[src/rtl/exec_ctrl.sv]
// Execute-stage sequencer: accepts one instruction, drives the ALU, writes back y and flags.
// Optional feature macro: EXEC_TRAP_EN (illegal op traps with sticky err instead of retiring as NOP).
module exec_ctrl #(
    parameter int WIDTH_WORD = 8,
    parameter int NREGS      = 4
) (
    input  logic                  clk,
    input  logic                  rst_n,
    input  logic                  instr_valid,
    output logic                  instr_ready,
    input  logic [8:0]            instr,
    input  logic                  ld_en,
    input  logic [1:0]            ld_sel,
    input  logic [WIDTH_WORD-1:0] ld_data,
    input  logic [1:0]            rd_sel,
    output logic [WIDTH_WORD-1:0] rd_data,
    output logic                  alu_active,
    output logic [2:0]            alu_op,
    output logic [WIDTH_WORD-1:0] alu_a,
    output logic [WIDTH_WORD-1:0] alu_b,
    input  logic [WIDTH_WORD-1:0] alu_y,
    input  logic                  alu_carry,
    output logic                  carry_flag,
    output logic                  zero_flag,
    output logic                  done,
    output logic                  err
);

    typedef enum logic [1:0] {IDLE, EXEC, WB} state_t;

    state_t                 state_q, state_d;
    logic [1:0]             rd_q, rd_d;
    logic [WIDTH_WORD-1:0]  regs_q [NREGS];
    logic [WIDTH_WORD-1:0]  regs_d [NREGS];
    logic [2:0]             op_q, op_d;
    logic [WIDTH_WORD-1:0]  a_q, a_d, b_q, b_d;
    logic                   active_q, active_d;
    logic                   carry_q, carry_d, zero_q, zero_d;
    logic                   done_q, done_d, err_q, err_d;
    logic                   accept, illegal;

`ifdef EXEC_TRAP_EN
    assign instr_ready = (state_q == IDLE) && !err_q;
`else
    assign instr_ready = (state_q == IDLE);
`endif

    assign accept  = instr_valid && instr_ready;
    // The op register holds the in-flight op through EXEC and WB.
    assign illegal = (op_q[2:1] == 2'b11);

    always_comb begin
        state_d  = state_q;
        rd_d     = rd_q;
        regs_d   = regs_q;
        op_d     = op_q;
        a_d      = a_q;
        b_d      = b_q;
        active_d = active_q;
        carry_d  = carry_q;
        zero_d   = zero_q;
        done_d   = 1'b0;
`ifdef EXEC_TRAP_EN
        err_d    = err_q;
`else
        err_d    = 1'b0;
`endif
        case (state_q)
            IDLE: begin
                if (ld_en) regs_d[ld_sel] = ld_data;
                // Operands come from regs_d so a same-edge load is seen by this instruction.
                if (accept) begin
                    rd_d     = instr[5:4];
                    op_d     = instr[8:6];
                    a_d      = regs_d[instr[3:2]];
                    b_d      = regs_d[instr[1:0]];
                    active_d = 1'b1;
                    state_d  = EXEC;
                end
            end
            EXEC: state_d = WB;
            WB: begin
                state_d  = IDLE;
                active_d = 1'b0;
                if (!illegal) begin
                    regs_d[rd_q] = alu_y;
                    carry_d      = alu_carry;
                    zero_d       = (alu_y == '0);
                    done_d       = 1'b1;
                end else begin
                    err_d  = 1'b1;
`ifndef EXEC_TRAP_EN
                    done_d = 1'b1;
`endif
                end
            end
            default: state_d = IDLE;
        endcase
    end

    always_ff @(posedge clk) begin
        if (!rst_n) begin
            state_q  <= IDLE;
            rd_q     <= '0;
            for (int i = 0; i < NREGS; i++) regs_q[i] <= '0;
            op_q     <= '0;
            a_q      <= '0;
            b_q      <= '0;
            active_q <= 1'b0;
            carry_q  <= 1'b0;
            zero_q   <= 1'b0;
            done_q   <= 1'b0;
            err_q    <= 1'b0;
        end else begin
            state_q  <= state_d;
            rd_q     <= rd_d;
            regs_q   <= regs_d;
            op_q     <= op_d;
            a_q      <= a_d;
            b_q      <= b_d;
            active_q <= active_d;
            carry_q  <= carry_d;
            zero_q   <= zero_d;
            done_q   <= done_d;
            err_q    <= err_d;
        end
    end

    assign rd_data    = regs_q[rd_sel];
    assign alu_active = active_q;
    assign alu_op     = op_q;
    assign alu_a      = a_q;
    assign alu_b      = b_q;
    assign carry_flag = carry_q;
    assign zero_flag  = zero_q;
    assign done       = done_q;
    assign err        = err_q;

endmodule

[config.mk]
export PLATFORM = ihp-sg13g2
export DESIGN_NAME = exec_ctrl
export DESIGN_NICKNAME = d
export VERILOG_FILES = /design/src/rtl/exec_ctrl.sv
export SDC_FILE = /design/constraint.sdc
export NUM_CORES = 1
export LEC_CHECK = 0
export BUFFER_PORTS_ARGS = -buffer_cell sg13g2_buf_4
export CORE_MARGIN = 22
export CORE_UTILIZATION = 53
export DETAILED_ROUTE_END_ITERATION = 16
export GPL_ROUTABILITY_DRIVEN = 0
export PLACE_DENSITY_LB_ADDON = 0.1
export SYNTH_ARGS = -nofsm -noshare
export SYNTH_HDL_FRONTEND = slang
export SYNTH_SLANG_ARGS = --single-unit
[constraint.sdc]
create_clock -name clk -period 1.1 [get_ports clk]
set_clock_uncertainty 0.15 [all_clocks]
set_input_delay 0.11 -clock clk [delete_from_list [all_inputs] [get_ports clk]]
set_output_delay 0.11 -clock clk [all_outputs]
set_load 0.03 [all_outputs]
# Word level (Yosys, flattened, before mapping)
# Index checks and enable logic that the tools add are counted.
totals:
  ff_bits: 60
  input_bits: 34
  out_inout_bits: 33
  wordCells: 68
classes:
  magnitude_cmp: 7
  n_eq_ne: 5
  muxes: 25
  n_bitwise: 6
  n_reduce_logical: 11
op_table:
  columns: ["cell", "n"]
  rows:
  - ["two-way mux 32 bit", 3]
  - ["bitwise mux 32 bit", 2]
  - ["two-way mux 8 bit", 8]
  - ["case mux 32 bit (2 select lines)", 1]
  - ["binary-select mux 8 bit (select 2 bit)", 3]
  - ["demux 8 bit (select 2 bit)", 2]
  - ["greater-or-equal comparator 3 bit, second input constant", 5]
  - ["inverter 2 -> 3 bit", 5]
  - ["AND reduction 2 bit", 5]
  - ["logical NOT 8 bit", 1]
  - ["< comparator 3 x 1 -> 1 bit, second input constant", 2]
  - ["equality test 2 bit, second input constant", 2]
  - ["case mux 2 bit (2 select lines)", 1]
  - ["logical AND 1 bit", 3]
  - ["two-way mux 1 bit", 3]
  - ["equality test 2 x 1 -> 1 bit, second input constant", 1]
  - ["logical NOT 2 bit", 1]
  - ["two-way mux 2 bit", 1]
  - ["!= test 2 x 1 -> 1 bit, second input constant", 1]
  - ["!= test 2 bit, second input constant", 1]
  - ["case mux 1 bit (2 select lines)", 1]
  - ["nonzero test 2 bit", 1]
  - ["inverter 1 bit", 1]

# Longest topological paths before layout
# Gate-level depths: netlist (run 1).
depth:
  ltp_word: 11
  mapped_depth: 7

# Worst setup path after synthesis (run 1)
# OpenSTA, ideal clock, no wires.
synth_path:
  path_type: "register to register"
  startpoint: "register state_q[1]"
  endpoint: "register rd_q[1]"
  arrival_ns: 0.921
  required_ns: 0.833
  slack_ns: -0.088
  path_stages_with_launch: 8
  path_buffers: 3
  path_cell_list: "dfrbpq_1 buf_4 nor2_2 and2_1 buf_8 buf_8 mux2_1 and2_1"
synth_between:
  elab_chain_cells: 3
synth_rtl:
  columns: ["element", "line_no", "text"]
  rows:
  - ["start: declaration", "31", "state_t state_q, state_d;"]
  - ["start signal: assignment", "115", "state_q <= state_d;"]
  - ["logical NOT 2 bit *", "45", "assign instr_ready = (state_q == IDLE);"]
  - ["net instr_ready", "10", "output logic instr_ready,"]
  - ["logical AND 1 bit", "48", "assign accept = instr_valid && instr_ready;"]
  - ["AND reduction 2 bit (no source line) *", null, null]
  - ["end signal: assignment", "116", "rd_q <= rd_d;"]
  - ["end: declaration", "32", "logic [1:0] rd_q, rd_d;"]
# The timed path passes the listed nets; every way through them passes the cells marked *.
# A chain may end at the register's enable or synchronous reset.

# Worst setup path in the final report (run 1)
layout_path:
  startpoint: "register state_q[1]"
  endpoint: "register regs_q[10] (netlist bit)"
layout_between:
  elab_chain_cells: 3
  elab_cells_between_ends: 6
  classes_between: "eq/ne (2); mux (1); reduce/logical (3)"
layout_rtl:
  columns: ["element", "line_no", "text"]
  rows:
  - ["equality test 2 bit / logical NOT 2 bit (equally long branches)", "68", "case (state_q)"]
  - ["!= test 2 bit (no source line) / nonzero test 2 bit (equally long branches)", null, null]
  - ["AND reduction 2 bit (no source line)", null, null]
  - ["end signal: assignment", "117", "regs_q <= regs_d;"]
  - ["end: declaration", "33", "logic [WIDTH_WORD-1:0] regs_q [NREGS];"]
# Parallel ways exist; a longest one is shown, timed or not.

==> results of run 1 <==
[metrics by stage]
step | TNS [ps] | hold slack, ps | total power [uW] | util, % | area (um2)
2_1_floorplan | -1420 | 65.8 | 4060 | - | 8280
3_3_place_gp | -3070 | 130 | 4550 | 68.7 | 9730
3_5_place_dp | -4010 | 135 | 4570 | 68.7 | 9730
4_1_cts | -203 | 2.49 | 6640 | 77.7 | 11000
5_1_grt | -3270 | 3.53 | 6910 | 78.5 | 11100
6_report | -811 | 11.5 | 6690 | 78.5 | 11100
[layout by cell type, fill, tap and decap left out]
cell type and n:
nor2b_1 3, nand3b_1 18, mux2_1 44, and3_1 16
a21o_2 1, inv_2 1, a21oi_2 9, and2_1 6
inv_1 39, o21ai_1 48, nor4_1 2, nand3_1 34
buf_4 84, mux4_1 8, buf_1 77, nor3_1 27
a22oi_1 8, a221oi_1 40, or2_2 2, buf_2 18
nand2b_1 16, dlygate4sd3_1 24, nand2_1 5, buf_16 1
buf_8 40, nand4_1 1, nor2_2 1, and2_2 5
nor2_1 18, a21oi_1 23, dfrbpq_1 38, tiehi 60
dlygate4sd2_1 1, nor2b_2 3, or2_1 2, dfrbpq_2 22
xnor2_1 2, nand2_2 1
[logic make-up after synthesis]
group | share of synthesized area, %
AND/OR/NAND/NOR | 19.8
flip-flops | 37.7
buffers and inverters | 9.54
XOR/XNOR | 0.372
multiplexers | 14.1
other | 0.0931
AO/OA/AOI/OAI | 18.3
[power by group through the flow]
| stage | sequential [uW] | combinational (uW) | clock, uW |
|---|---|---|---|
| 2_1_floorplan | 3330 | 728 | 0 |
| 3_3_place_gp | 3330 | 1210 | 0 |
| 3_5_place_dp | 3340 | 1240 | 0 |
| 4_1_cts | 3290 | 1420 | 1930 |
| 5_1_grt | 3310 | 1580 | 2030 |
| 6_report | 3290 | 1480 | 1920 |
[critical path: cells and delay by family (launching register included)]
kind | cells | cell delay (ps)
compound gates | 2 | 210
buf+inv | 2 | 190
flops | 1 | 200
simple gates | 2 | 280
[state kept, by name (all words and copies together), names as in the netlist]
signal	count
zero_flag	1
err	1
rd_q	2
alu_op	3
alu_b	8
alu_active	1
state_q	2
carry_flag	1
alu_a	8
done	1
regs_q	32
[Yosys cell counts, types with 2 or more instances]
cell type,number
mux4_1,8
xnor2_1,2
and3_1,16
nor4_1,2
nor2b_2,2
o21ai_1,48
buf_8,5
mux2_1,44
buf_4,7
inv_1,35
nor2b_1,4
dfrbpq_1,60
nand3b_1,18
buf_1,20
a221oi_1,40
nand2b_1,16
nor3_1,27
nand2_1,6
a21oi_1,28
buf_2,20
a22oi_1,8
nand3_1,34
or2_1,4
and2_1,11
a21oi_2,4
nor2_1,18
[layout make-up]
class	count	area, um2
Clock inverter	4	21.8
Inverter	36	198
Tie cell	60	435
Clock buffer	27	464
Timing Repair Buffer	218	2870
Multi-Input combinational cell	343	4150
Sequential cell	60	2980
Fill cell	578	3050
[metal layers]
layer	wire, um	vias up
Metal1	-	2296
Metal2	11200	2250
Metal3	9620	336
Metal4	2380	10
Metal5	27	-
[timing repair]
item | in CTS | in global routing
setup buffers | 25 | 6
resized for setup | 46 | 12
pin swaps | 14 | 31
endpoints found under the setup margin | 62 | 61
hold endpoints to repair | 55 | 0
hold buffers | 25 | 0
[how the worst max path moves through the flow]
stage	cells past startpoint	from	slack [ps]	end
2_1_floorplan	7	state_q[1]$_SDFFE_PN0P_	-90	rd_q[1]$_SDFFE_PN0P_
3_3_place_gp	7	state_q[0]$_SDFFE_PN0P_	-110	regs_q[6]$_SDFFE_PN0P_
3_5_place_dp	6	ld_sel[1]	-120	alu_a[7]$_SDFFE_PN0P_
4_1_cts	2	regs_q[12]$_SDFFE_PN0P_	-30	rd_data[4]
5_1_grt	5	state_q[1]$_SDFFE_PN0P_	-120	regs_q[25]$_SDFFE_PN0P_
6_report	6	state_q[1]$_SDFFE_PN0P_	-60	regs_q[10]$_SDFFE_PN0P_
==> summary.md, run 1 <==
| Metric | Value |
|---|---|
| Maximum vdd ir drop | `8660 uV` |
| Metal4 usage | `0.645%` |
| Yosys cell types | `31` |
| Worst-Skew Late Latency | `330 ps` |
| Largest fanout on the critical path | `8` |
| DRT iter0 DRCs | `around 550` |
| Boundary Pins | `67` |
| Comb pwr share | `22.2%` |
| Core box area | `14200 um2` |
| CTS buffer count | `17` |
| IO Port Bufs | `66` |
| Period minus WS final | `1160 ps` |
| Setup ws final | `-59.0 ps` |
| Hold Path End | `regs_q[11]$_SDFFE_PN0P_` |
| Clock share of power | `roughly 29%` |
| Tapcells | `0` |
| Pin count of the biggest net entering global routing | `17` |
| RSZ-0062 raised after global routing | `true` |
| Post-synthesis cell area | `7800 um2` |
| Synth Area per Inst | `15.8 um2` |
| Placed insts | `663` |
| Hold path cells | `4` |
| Share of the synthesized area in the top cell type | `37.7%` |
| Top FF cell, synth | `dfrbpq_1` |
| Total wire length | `23.2 mm` |
| Detailed placer's ending HPWL | `around 17 mm` |
| FF-to-FF setup slack | `-60 ps` |
| ANT cells | `0` |
| Total global routing overflow | `0` |
| Root Buffer | `buf_4` |
| CTS tree | `built` |
| Flop pwr share | `49.2%` |
| Busiest grt layer | `Metal2` |
| Worst reg-to-reg path cell count | `6` |
| Max-fanout violation count | `1` |
| Max incr delay on CP | `approximately 200 ps` |
| Post-synthesis sequential area ratio | `37.7%` |
| Final number of hold-violating endpoints | `0` |
| Vias in the first global route | `4698` |
| Crit end category | `register` |
| Critical-path cell list | `nor2b_2, buf_1, buf_1, and2_2, a22oi_1, a21oi_1` |
| Crit path DAT | `1210 ps` |
| Failing checks | `max-fanout violations, negative setup slack` |
| Post-DRT Antenna Nets | `0` |
| Global Route Metal2 Usage | `between 30 and 40%` |
| Final setup violation count | `34` |
| Sw Pwr | `about 1600 uW` |
| Top cell by count, worst path | `buf_1` |
| HP Class | `in2reg` |
| Die Span X | `165 um` |
| Share of cells above drive strength 1 | `25.1%` |
| Area Overhead vs Synth | `42.7%` |
| Synth Instances | `492` |
| Die Y | `approximately 170 um` |
| Status | `complete, but fails checks` |
| Top post-synthesis cells by area | `dfrbpq_1 38%, mux2_1 10%, a221oi_1 7.4%, o21ai_1 5.6%, nand3_1 4.0%` |
| Crit Path Category | `reg2reg` |
| Synthesized flop and latch total | `60` |
| Tcrit/Tclk final | `105%` |
| Worst path slowest cell | `dfrbpq_2` |
| Hold Crit Start | `ld_data[3]` |
| DR vias/cell | `6.54` |
| PwrDens | `around 600 nW/um2` |
| Initial antenna violation count | `0` |
| Worst slew pin tran | `201 ps` |
| Max-cap violation count | `0` |
| Slew Viols, Final | `0` |
| Core Rows | `31` |
| Via count | `4892` |
| Clock sink count | `60` |
| Die area | `27300 um2` |
| Max H-tree Level | `4` |
| Static Leak | `0.291 uW` |
| Drt pass-1 iters | `4` |
| Startpoint types | `register` |
| Fin cells | `748` |
| Final #Nets | `770` |
| P_int | `5140 uW` |
| First-pass GRT wire length | `34.7 mm` |
| Clock transition at the registers of the reported paths | `30 ps` |
| YS warnings | `1` |
| Dpl ws | `-119 ps` |
| Sw frac | `23.2%` |
| Slew HR | `92.0%` |
| Post-synth top area cell | `dfrbpq_1` |
| Grt Metal3 use | `around 17%` |
| Routed wire length per instance | `31.0 um` |
| WP data required | `1150 ps` |
| FF-to-FF End | `regs_q[10]$_SDFFE_PN0P_` |
| F_max | `863 MHz` |
| Initial Util | `55.0%` |
| Clk buf depth | `2` |
| Reg2reg start | `state_q[1]$_SDFFE_PN0P_` |
| Drt drc | `0` |
| Tot GR Track Use | `approximately an eighth` |
Note: power is estimated with default switching activity, not from simulation.
==> inputs of run 2 (changes only) <==
--- a/config.mk
+++ b/config.mk
@@ -11,6 +11,7 @@
 export DETAILED_ROUTE_END_ITERATION = 16
 export GPL_ROUTABILITY_DRIVEN = 0
 export PLACE_DENSITY_LB_ADDON = 0.1
+export SKIP_LAST_GASP = 1
 export SYNTH_ARGS = -nofsm -noshare
 export SYNTH_HDL_FRONTEND = slang
 export SYNTH_SLANG_ARGS = --single-unit
==> summary.md, run 2 (synthesized netlist as in run 1, its figures left out) <==
| Metric | Value |
|---|---|
| Status | `complete, but fails checks` |
| Failing checks | `max-fanout violations, negative setup slack` |
| IO Port Bufs | `66 (unchanged)` |
| Setup ws final | `-50.7 ps (+8.30 ps)` |
| F_max | `869 MHz (+0.72%)` |
| Initial antenna violation count | `0 (unchanged)` |
| DRT iter0 DRCs | `515 (-6.5%)` |
| Worst reg-to-reg path cell count | `6 (unchanged)` |
| Vias in the first global route | `4701 (+0.064%)` |
| Tcrit/Tclk final | `105% (-0.75 points)` |
| Clk buf depth | `2 (unchanged)` |
| DR vias/cell | `6.57 (+0.49%)` |
| Drt pass-1 iters | `4 (unchanged)` |
| Reg2reg start | `state_q[1]$_SDFFE_PN0P_` |
| Area Overhead vs Synth | `42.7% (unchanged)` |
| Total power | `6690 uW (about the same)` |
| Fin cells | `748 (unchanged)` |
| Slew HR | `92.0% (about the same)` |
| Max-fanout violation count | `1 (unchanged)` |
| Worst slew pin tran | `201 ps (+0.0944 ps)` |
| Detailed placer's ending HPWL | `16.8 mm (unchanged)` |
| Clock sink count | `60 (unchanged)` |
| Maximum vdd ir drop | `8690 uV (+0.43%)` |
| Via count | `4916 (+0.49%)` |
| Worst-Skew Late Latency | `330 ps (about the same)` |
| Pin count of the biggest net entering global routing | `17 (unchanged)` |
| WP data required | `1150 ps (about the same)` |
| Final number of hold-violating endpoints | `0 (unchanged)` |
| Final setup violation count | `35 (+2.9%)` |
| Core box area | `14200 um2 (unchanged)` |
| Clock transition at the registers of the reported paths | `30 ps (about the same)` |
| Crit end category | `register` |
| Static Leak | `0.291 uW (unchanged)` |
| Post-DRT Antenna Nets | `0 (unchanged)` |
| Period minus WS final | `1150 ps (-8.30 ps)` |
| Hold Path End | `regs_q[11]$_SDFFE_PN0P_` |
| Die Y | `165 um (unchanged)` |
| Max H-tree Level | `4 (unchanged)` |
| Routed wire length per instance | `31.0 um (about the same)` |
| Tot GR Track Use | `11.7% (unchanged)` |
| Root Buffer | `buf_4` |
| Die Span X | `165 um (unchanged)` |
| CTS buffer count | `17 (unchanged)` |
| Share of cells above drive strength 1 | `25.1% (unchanged)` |
| ANT cells | `0 (unchanged)` |
| Initial Util | `55.0% (unchanged)` |
| Top reg by flops | `regs_q` |
| FF-to-FF End | `regs_q[10]$_SDFFE_PN0P_` |
| Total global routing overflow | `0 (unchanged)` |
| HP Class | `in2reg` |
| Most common cell after layout, fill and taps aside | `buf_4` |
| Routed wl Metal3 | `9.55 mm (-0.77%)` |
| Largest fanout on the critical path | `8 (unchanged)` |
| Drt drc | `0 (unchanged)` |
| Placed insts | `663 (unchanged)` |
| Slew Viols, Final | `0 (unchanged)` |
| CTS tree | `built` |
| Final #Nets | `770 (unchanged)` |
| Hold Crit Start | `ld_data[3]` |
| Crit path DAT | `1200 ps (about the same)` |
| Hold path cells | `4 (unchanged)` |
| Tapcells | `0 (unchanged)` |
| Max-cap violation count | `0 (unchanged)` |
| Die area | `27300 um2 (unchanged)` |
| PwrDens | `601 nW/um2 (about the same)` |
| FF-to-FF setup slack | `-50 ps (about the same)` |
| Max reg flops | `32 (unchanged)` |
| Boundary Pins | `67 (unchanged)` |
| Crit Path Category | `reg2reg` |
| Most frequent cells in the layout | `84 x buf_4, 77 x buf_1, 60 x tiehi` |
| Routed Metal4 length | `2.55 mm (+7.2%)` |
| First-pass GRT wire length | `34.7 mm (unchanged)` |
| Startpoint types | `register` |
| Core Rows | `31 (unchanged)` |
| Total wire length | `23.2 mm (about the same)` |
| DRT Metal2 WL | `11.0 mm (-1.7%)` |
| RSZ-0062 raised after global routing | `true` |
==> run 2: worst max-delay path by stage <==
stage / slack, ps / startpoint / to / cells past startpoint
after floorplan: -90 / state_q[1]$_SDFFE_PN0P_ / rd_q[1]$_SDFFE_PN0P_ / 7
after global placement: -110 / state_q[0]$_SDFFE_PN0P_ / regs_q[6]$_SDFFE_PN0P_ / 7
after detailed placement: -120 / ld_sel[1] / alu_a[7]$_SDFFE_PN0P_ / 6
after CTS: -30 / regs_q[12]$_SDFFE_PN0P_ / rd_data[4] / 2
after global routing: -120 / state_q[1]$_SDFFE_PN0P_ / regs_q[25]$_SDFFE_PN0P_ / 5
final: -50 / state_q[1]$_SDFFE_PN0P_ / regs_q[10]$_SDFFE_PN0P_ / 6
==> run 2: per-stage QoR <==
stage          cell area [um2]  worst slack (ps)  hold WS (ps)  util [%]  TNS (ps)
2_1_floorplan             8280             -86.7          65.8         -     -1420
3_3_place_gp              9730              -109           130      68.7     -3070
3_5_place_dp              9730              -119           135      68.7     -4010
4_1_cts                  11000             -27.8          2.49      77.7      -216
5_1_grt                  11100              -123          3.53      78.5     -3260
6_report                 11100             -50.7          6.52      78.5      -820
==> run 2: per-layer routing <==
metal | part of all wire [%] | GRT usage [%] | up-vias
Metal5 | 0.62 | 0 | -
Metal4 | 11 | 0.645 | 16
Metal3 | 41 | 17.1 | 362
Metal2 | 47 | 30.7 | 2240
Metal1 | - | - | 2298
==> run 2: repair_timing <==
item | in CTS | in global routing
resized for setup | 46 | 12
endpoints found under the hold margin | 55 | 0
pin swaps | 12 | 33
hold buffers | 25 | 0
endpoints found under the setup margin | 62 | 61
setup buffers | 25 | 6
==> run 2: cell type report <==
class | count | area, um2
clock buffer | 27 | 464
inverter | 36 | 198
fill | 578 | 3050
sequential | 60 | 2980
timing repair buffer | 218 | 2870
clock inverter | 4 | 21.8
multi-input combinational | 343 | 4150
tie | 60 | 435
==> run 2: power by group <==
group	switching, uW	internal [uW]	total (uW)
clock	708	1210	1910
sequential	89.5	3200	3290
combinational	755	727	1480
==> run 2: worst max-delay path: stages, from the launching register on <==
cell	delay, ps
dfrbpq_2	200
nor2b_2	130
buf_1	100
buf_1	80
and2_2	150
a22oi_1	100
a21oi_1	100
==> inputs of run 3 (changes only) <==
--- a/config.mk
+++ b/config.mk
@@ -10,6 +10,7 @@
 export CORE_UTILIZATION = 53
 export DETAILED_ROUTE_END_ITERATION = 16
 export GPL_ROUTABILITY_DRIVEN = 0
+export HOLD_SLACK_MARGIN = 0.15
 export PLACE_DENSITY_LB_ADDON = 0.1
 export SKIP_LAST_GASP = 1
 export SYNTH_ARGS = -nofsm -noshare
==> summary.md, run 3 (synthesized netlist as in run 1, its figures left out) <==
| Metric | Value |
|---|---|
| Fin cells | `760 (+1.6%)` |
| Most frequent cells in the layout | `82 x buf_4, 81 x buf_1, 60 x tiehi` |
| Final number of hold-violating endpoints | `0 (unchanged)` |
| Most common cell after layout, fill and taps aside | `buf_4` |
| Static Leak | `0.285 uW (-2.2%)` |
| Period minus WS final | `1200 ps (+47.2 ps)` |
| IO Port Bufs | `66 (unchanged)` |
| Largest fanout on the critical path | `8 (unchanged)` |
| Post-Route Setup TNS | `-1500 ps (-679 ps)` |
| Drt drc | `0 (unchanged)` |
| Seq. cell area | `2980 um2 (unchanged)` |
| Max Used Layer | `Metal5` |
| CTS buffer count | `17 (unchanged)` |
| Boundary Pins | `67 (unchanged)` |
| Routed wl Metal3 | `9.73 mm (+1.9%)` |
| Initial Util | `55.0% (unchanged)` |
| Status | `complete, but fails checks` |
| Core box area | `14200 um2 (unchanged)` |
| Clock transition at the registers of the reported paths | `30 ps (about the same)` |
| Total power | `6720 uW (+0.47%)` |
| Crit path DAT | `1240 ps (+40 ps)` |
| Final #Nets | `782 (+1.6%)` |
| Tot GR Track Use | `11.8% (+0.11 points)` |
| ANT cells | `0 (unchanged)` |
| Top reg by flops | `regs_q` |
| Max reg flops | `32 (unchanged)` |
| P_int | `5150 uW (+0.28%)` |
| Die Span X | `165 um (unchanged)` |
| WP data required | `1140 ps (about the same)` |
| Crit end category | `register` |
| Sw frac | `23.4% (+0.15 points)` |
| Pin count of the biggest net entering global routing | `17 (unchanged)` |
| Multi-input gate area | `4160 um2 (about the same)` |
| Crit Path Category | `reg2reg` |
| Clock sink count | `60 (unchanged)` |
| Vias in the first global route | `4739 (+0.81%)` |
| Worst reg-to-reg path cell count | `6 (unchanged)` |
| DRT Metal2 WL | `11.4 mm (+3.7%)` |
| Clock share of power | `28.6% (about the same)` |
| Total global routing overflow | `0 (unchanged)` |
| Routed Metal4 length | `2.59 mm (+1.4%)` |
| Comb pwr share | `22.4% (+0.2 points)` |
| Routed wire length per instance | `31.2 um (+0.59%)` |
| Sw Pwr | `1570 uW (+1.1%)` |
| Worst path slowest cell | `dfrbpq_2` |
| Total wire length | `23.7 mm (+2.2%)` |
| Critical-path cell list | `nor2b_2, buf_8, and2_2, buf_1, a21oi_2, a221oi_1` |
| Worst slew pin tran | `206 ps (+4.21 ps)` |
| Die Y | `165 um (unchanged)` |
| Tcrit/Tclk final | `109% (+4.3 points)` |
| Flop pwr share | `49.0% (-0.2 points)` |
| Hold path cells | `6 (+2)` |
| Startpoint types | `register` |
| Setup ws final | `-97.9 ps (-47.2 ps)` |
| Detailed placer's ending HPWL | `16.8 mm (unchanged)` |
| RSZ-0062 raised after global routing | `true` |
| DRT iter0 DRCs | `533 (+3.5%)` |
| PwrDens | `594 nW/um2 (-1.2%)` |
| Core Rows | `31 (unchanged)` |
| HP Class | `in2reg` |
| DR vias/cell | `6.55 (-0.36%)` |
| Die area | `27300 um2 (unchanged)` |
| Area Overhead vs Synth | `45.1%` |
| Maximum vdd ir drop | `10400 uV (+19%)` |
| F_max | `835 MHz (-3.9%)` |
| Max H-tree Level | `4 (unchanged)` |
| Fillers | `558 (-3.5%)` |
| Failing checks | `max-fanout violations, negative setup slack` |
| First-pass GRT wire length | `35.1 mm (+0.98%)` |
| Drt pass-1 iters | `5 (+1)` |
| Tapcells | `0 (unchanged)` |
| Share of cells above drive strength 1 | `25.0% (-0.13 points)` |
| CTS tree | `built` |
| Placed insts | `663 (unchanged)` |
| Max incr delay on CP | `200 ps (about the same)` |
| Final setup violation count | `45 (+29%)` |
| Max-fanout violation count | `1 (unchanged)` |
| Root Buffer | `buf_4` |
| Post-DRT Antenna Nets | `0 (unchanged)` |
| Clk buf depth | `2 (unchanged)` |
| Slew HR | `91.8% (-0.17 points)` |
| Max-cap violation count | `0 (unchanged)` |
| Critical path depth in cells | `6 (unchanged)` |
| Cell family with most CP delay | `simple AND/OR/NAND/NOR gates` |
| WP buf/inv | `2 (unchanged)` |
| Slew Viols, Final | `0 (unchanged)` |
| Via count | `4977 (+1.2%)` |
| Worst-Skew Late Latency | `330 ps (about the same)` |
| Initial antenna violation count | `0 (unchanged)` |
==> run 3: area by class of cell <==
| type | instances | share of cell area (%) |
|---|---|---|
| inverter | 36 | 1.84 |
| clock inverter | 4 | 0.192 |
| sequential | 60 | 26.3 |
| clock buffer | 27 | 4.11 |
| multi-input combinational | 343 | 36.8 |
| tie | 60 | 3.85 |
| timing repair buffer | 230 | 26.9 |
==> run 3: worst paths after layout <==
| check | endpoint | slack (ps) | startpoint |
|---|---|---|---|
| max | regs_q[27]$_SDFFE_PN0P_ | -100 | state_q[1]$_SDFFE_PN0P_ |
| min | alu_a[3]$_SDFFE_PN0P_ | 150 | ld_sel[1] |
| max reg2reg | regs_q[27]$_SDFFE_PN0P_ | -100 | state_q[1]$_SDFFE_PN0P_ |
| min reg2reg | zero_flag$_SDFFE_PN0P_ | 150 | zero_flag$_SDFFE_PN0P_ |
==> run 3: tightest hold or removal path, delay by kind of cell <==
family,cells,cell delay (ps)
buf+inv,3,290
compound gates,2,130
simple gates,1,50
==> run 3: timing repair <==
item | CTS | global route
hold buffers | 32 | 1
pin swaps | 12 | 33
resized for setup | 46 | 18
hold endpoints to repair | 60 | 1
endpoints found under the setup margin | 62 | 60
cloned | 0 | 0
setup buffers | 25 | 11
==> run 3: power groups by stage <==
| stage | logic (uW) | clock network, uW | registers, uW |
|---|---|---|---|
| 6_report | 1500 | 1930 | 3290 |
| 2_1_floorplan | 728 | 0 | 3330 |
| 5_1_grt | 1600 | 2040 | 3310 |
| 4_1_cts | 1440 | 1930 | 3290 |
| 3_5_place_dp | 1240 | 0 | 3340 |
| 3_3_place_gp | 1210 | 0 | 3330 |
==> run 3: through the flow <==
| step | hold slack [ps] | setup slack [ps] | area [um2] | utilization (%) |
|---|---|---|---|---|
| finish | 148 | -97.9 | 11300 | 79.8 |
| global route | 141 | -143 | 11300 | 79.8 |
| CTS | 150 | -27.8 | 11100 | 78.5 |
| detailed placement | 135 | -119 | 9730 | 68.7 |
| global placement | 130 | -109 | 9730 | 68.7 |
| floorplan | 65.8 | -86.7 | 8280 | - |
==> run 3: metal layers <==
layer   vias to the layer above  GRT usage, %
Metal2                     2280          31.1
Metal3                      362          17.2
Metal5                        -             0
Metal4                       13         0.628
Metal1                     2322             -
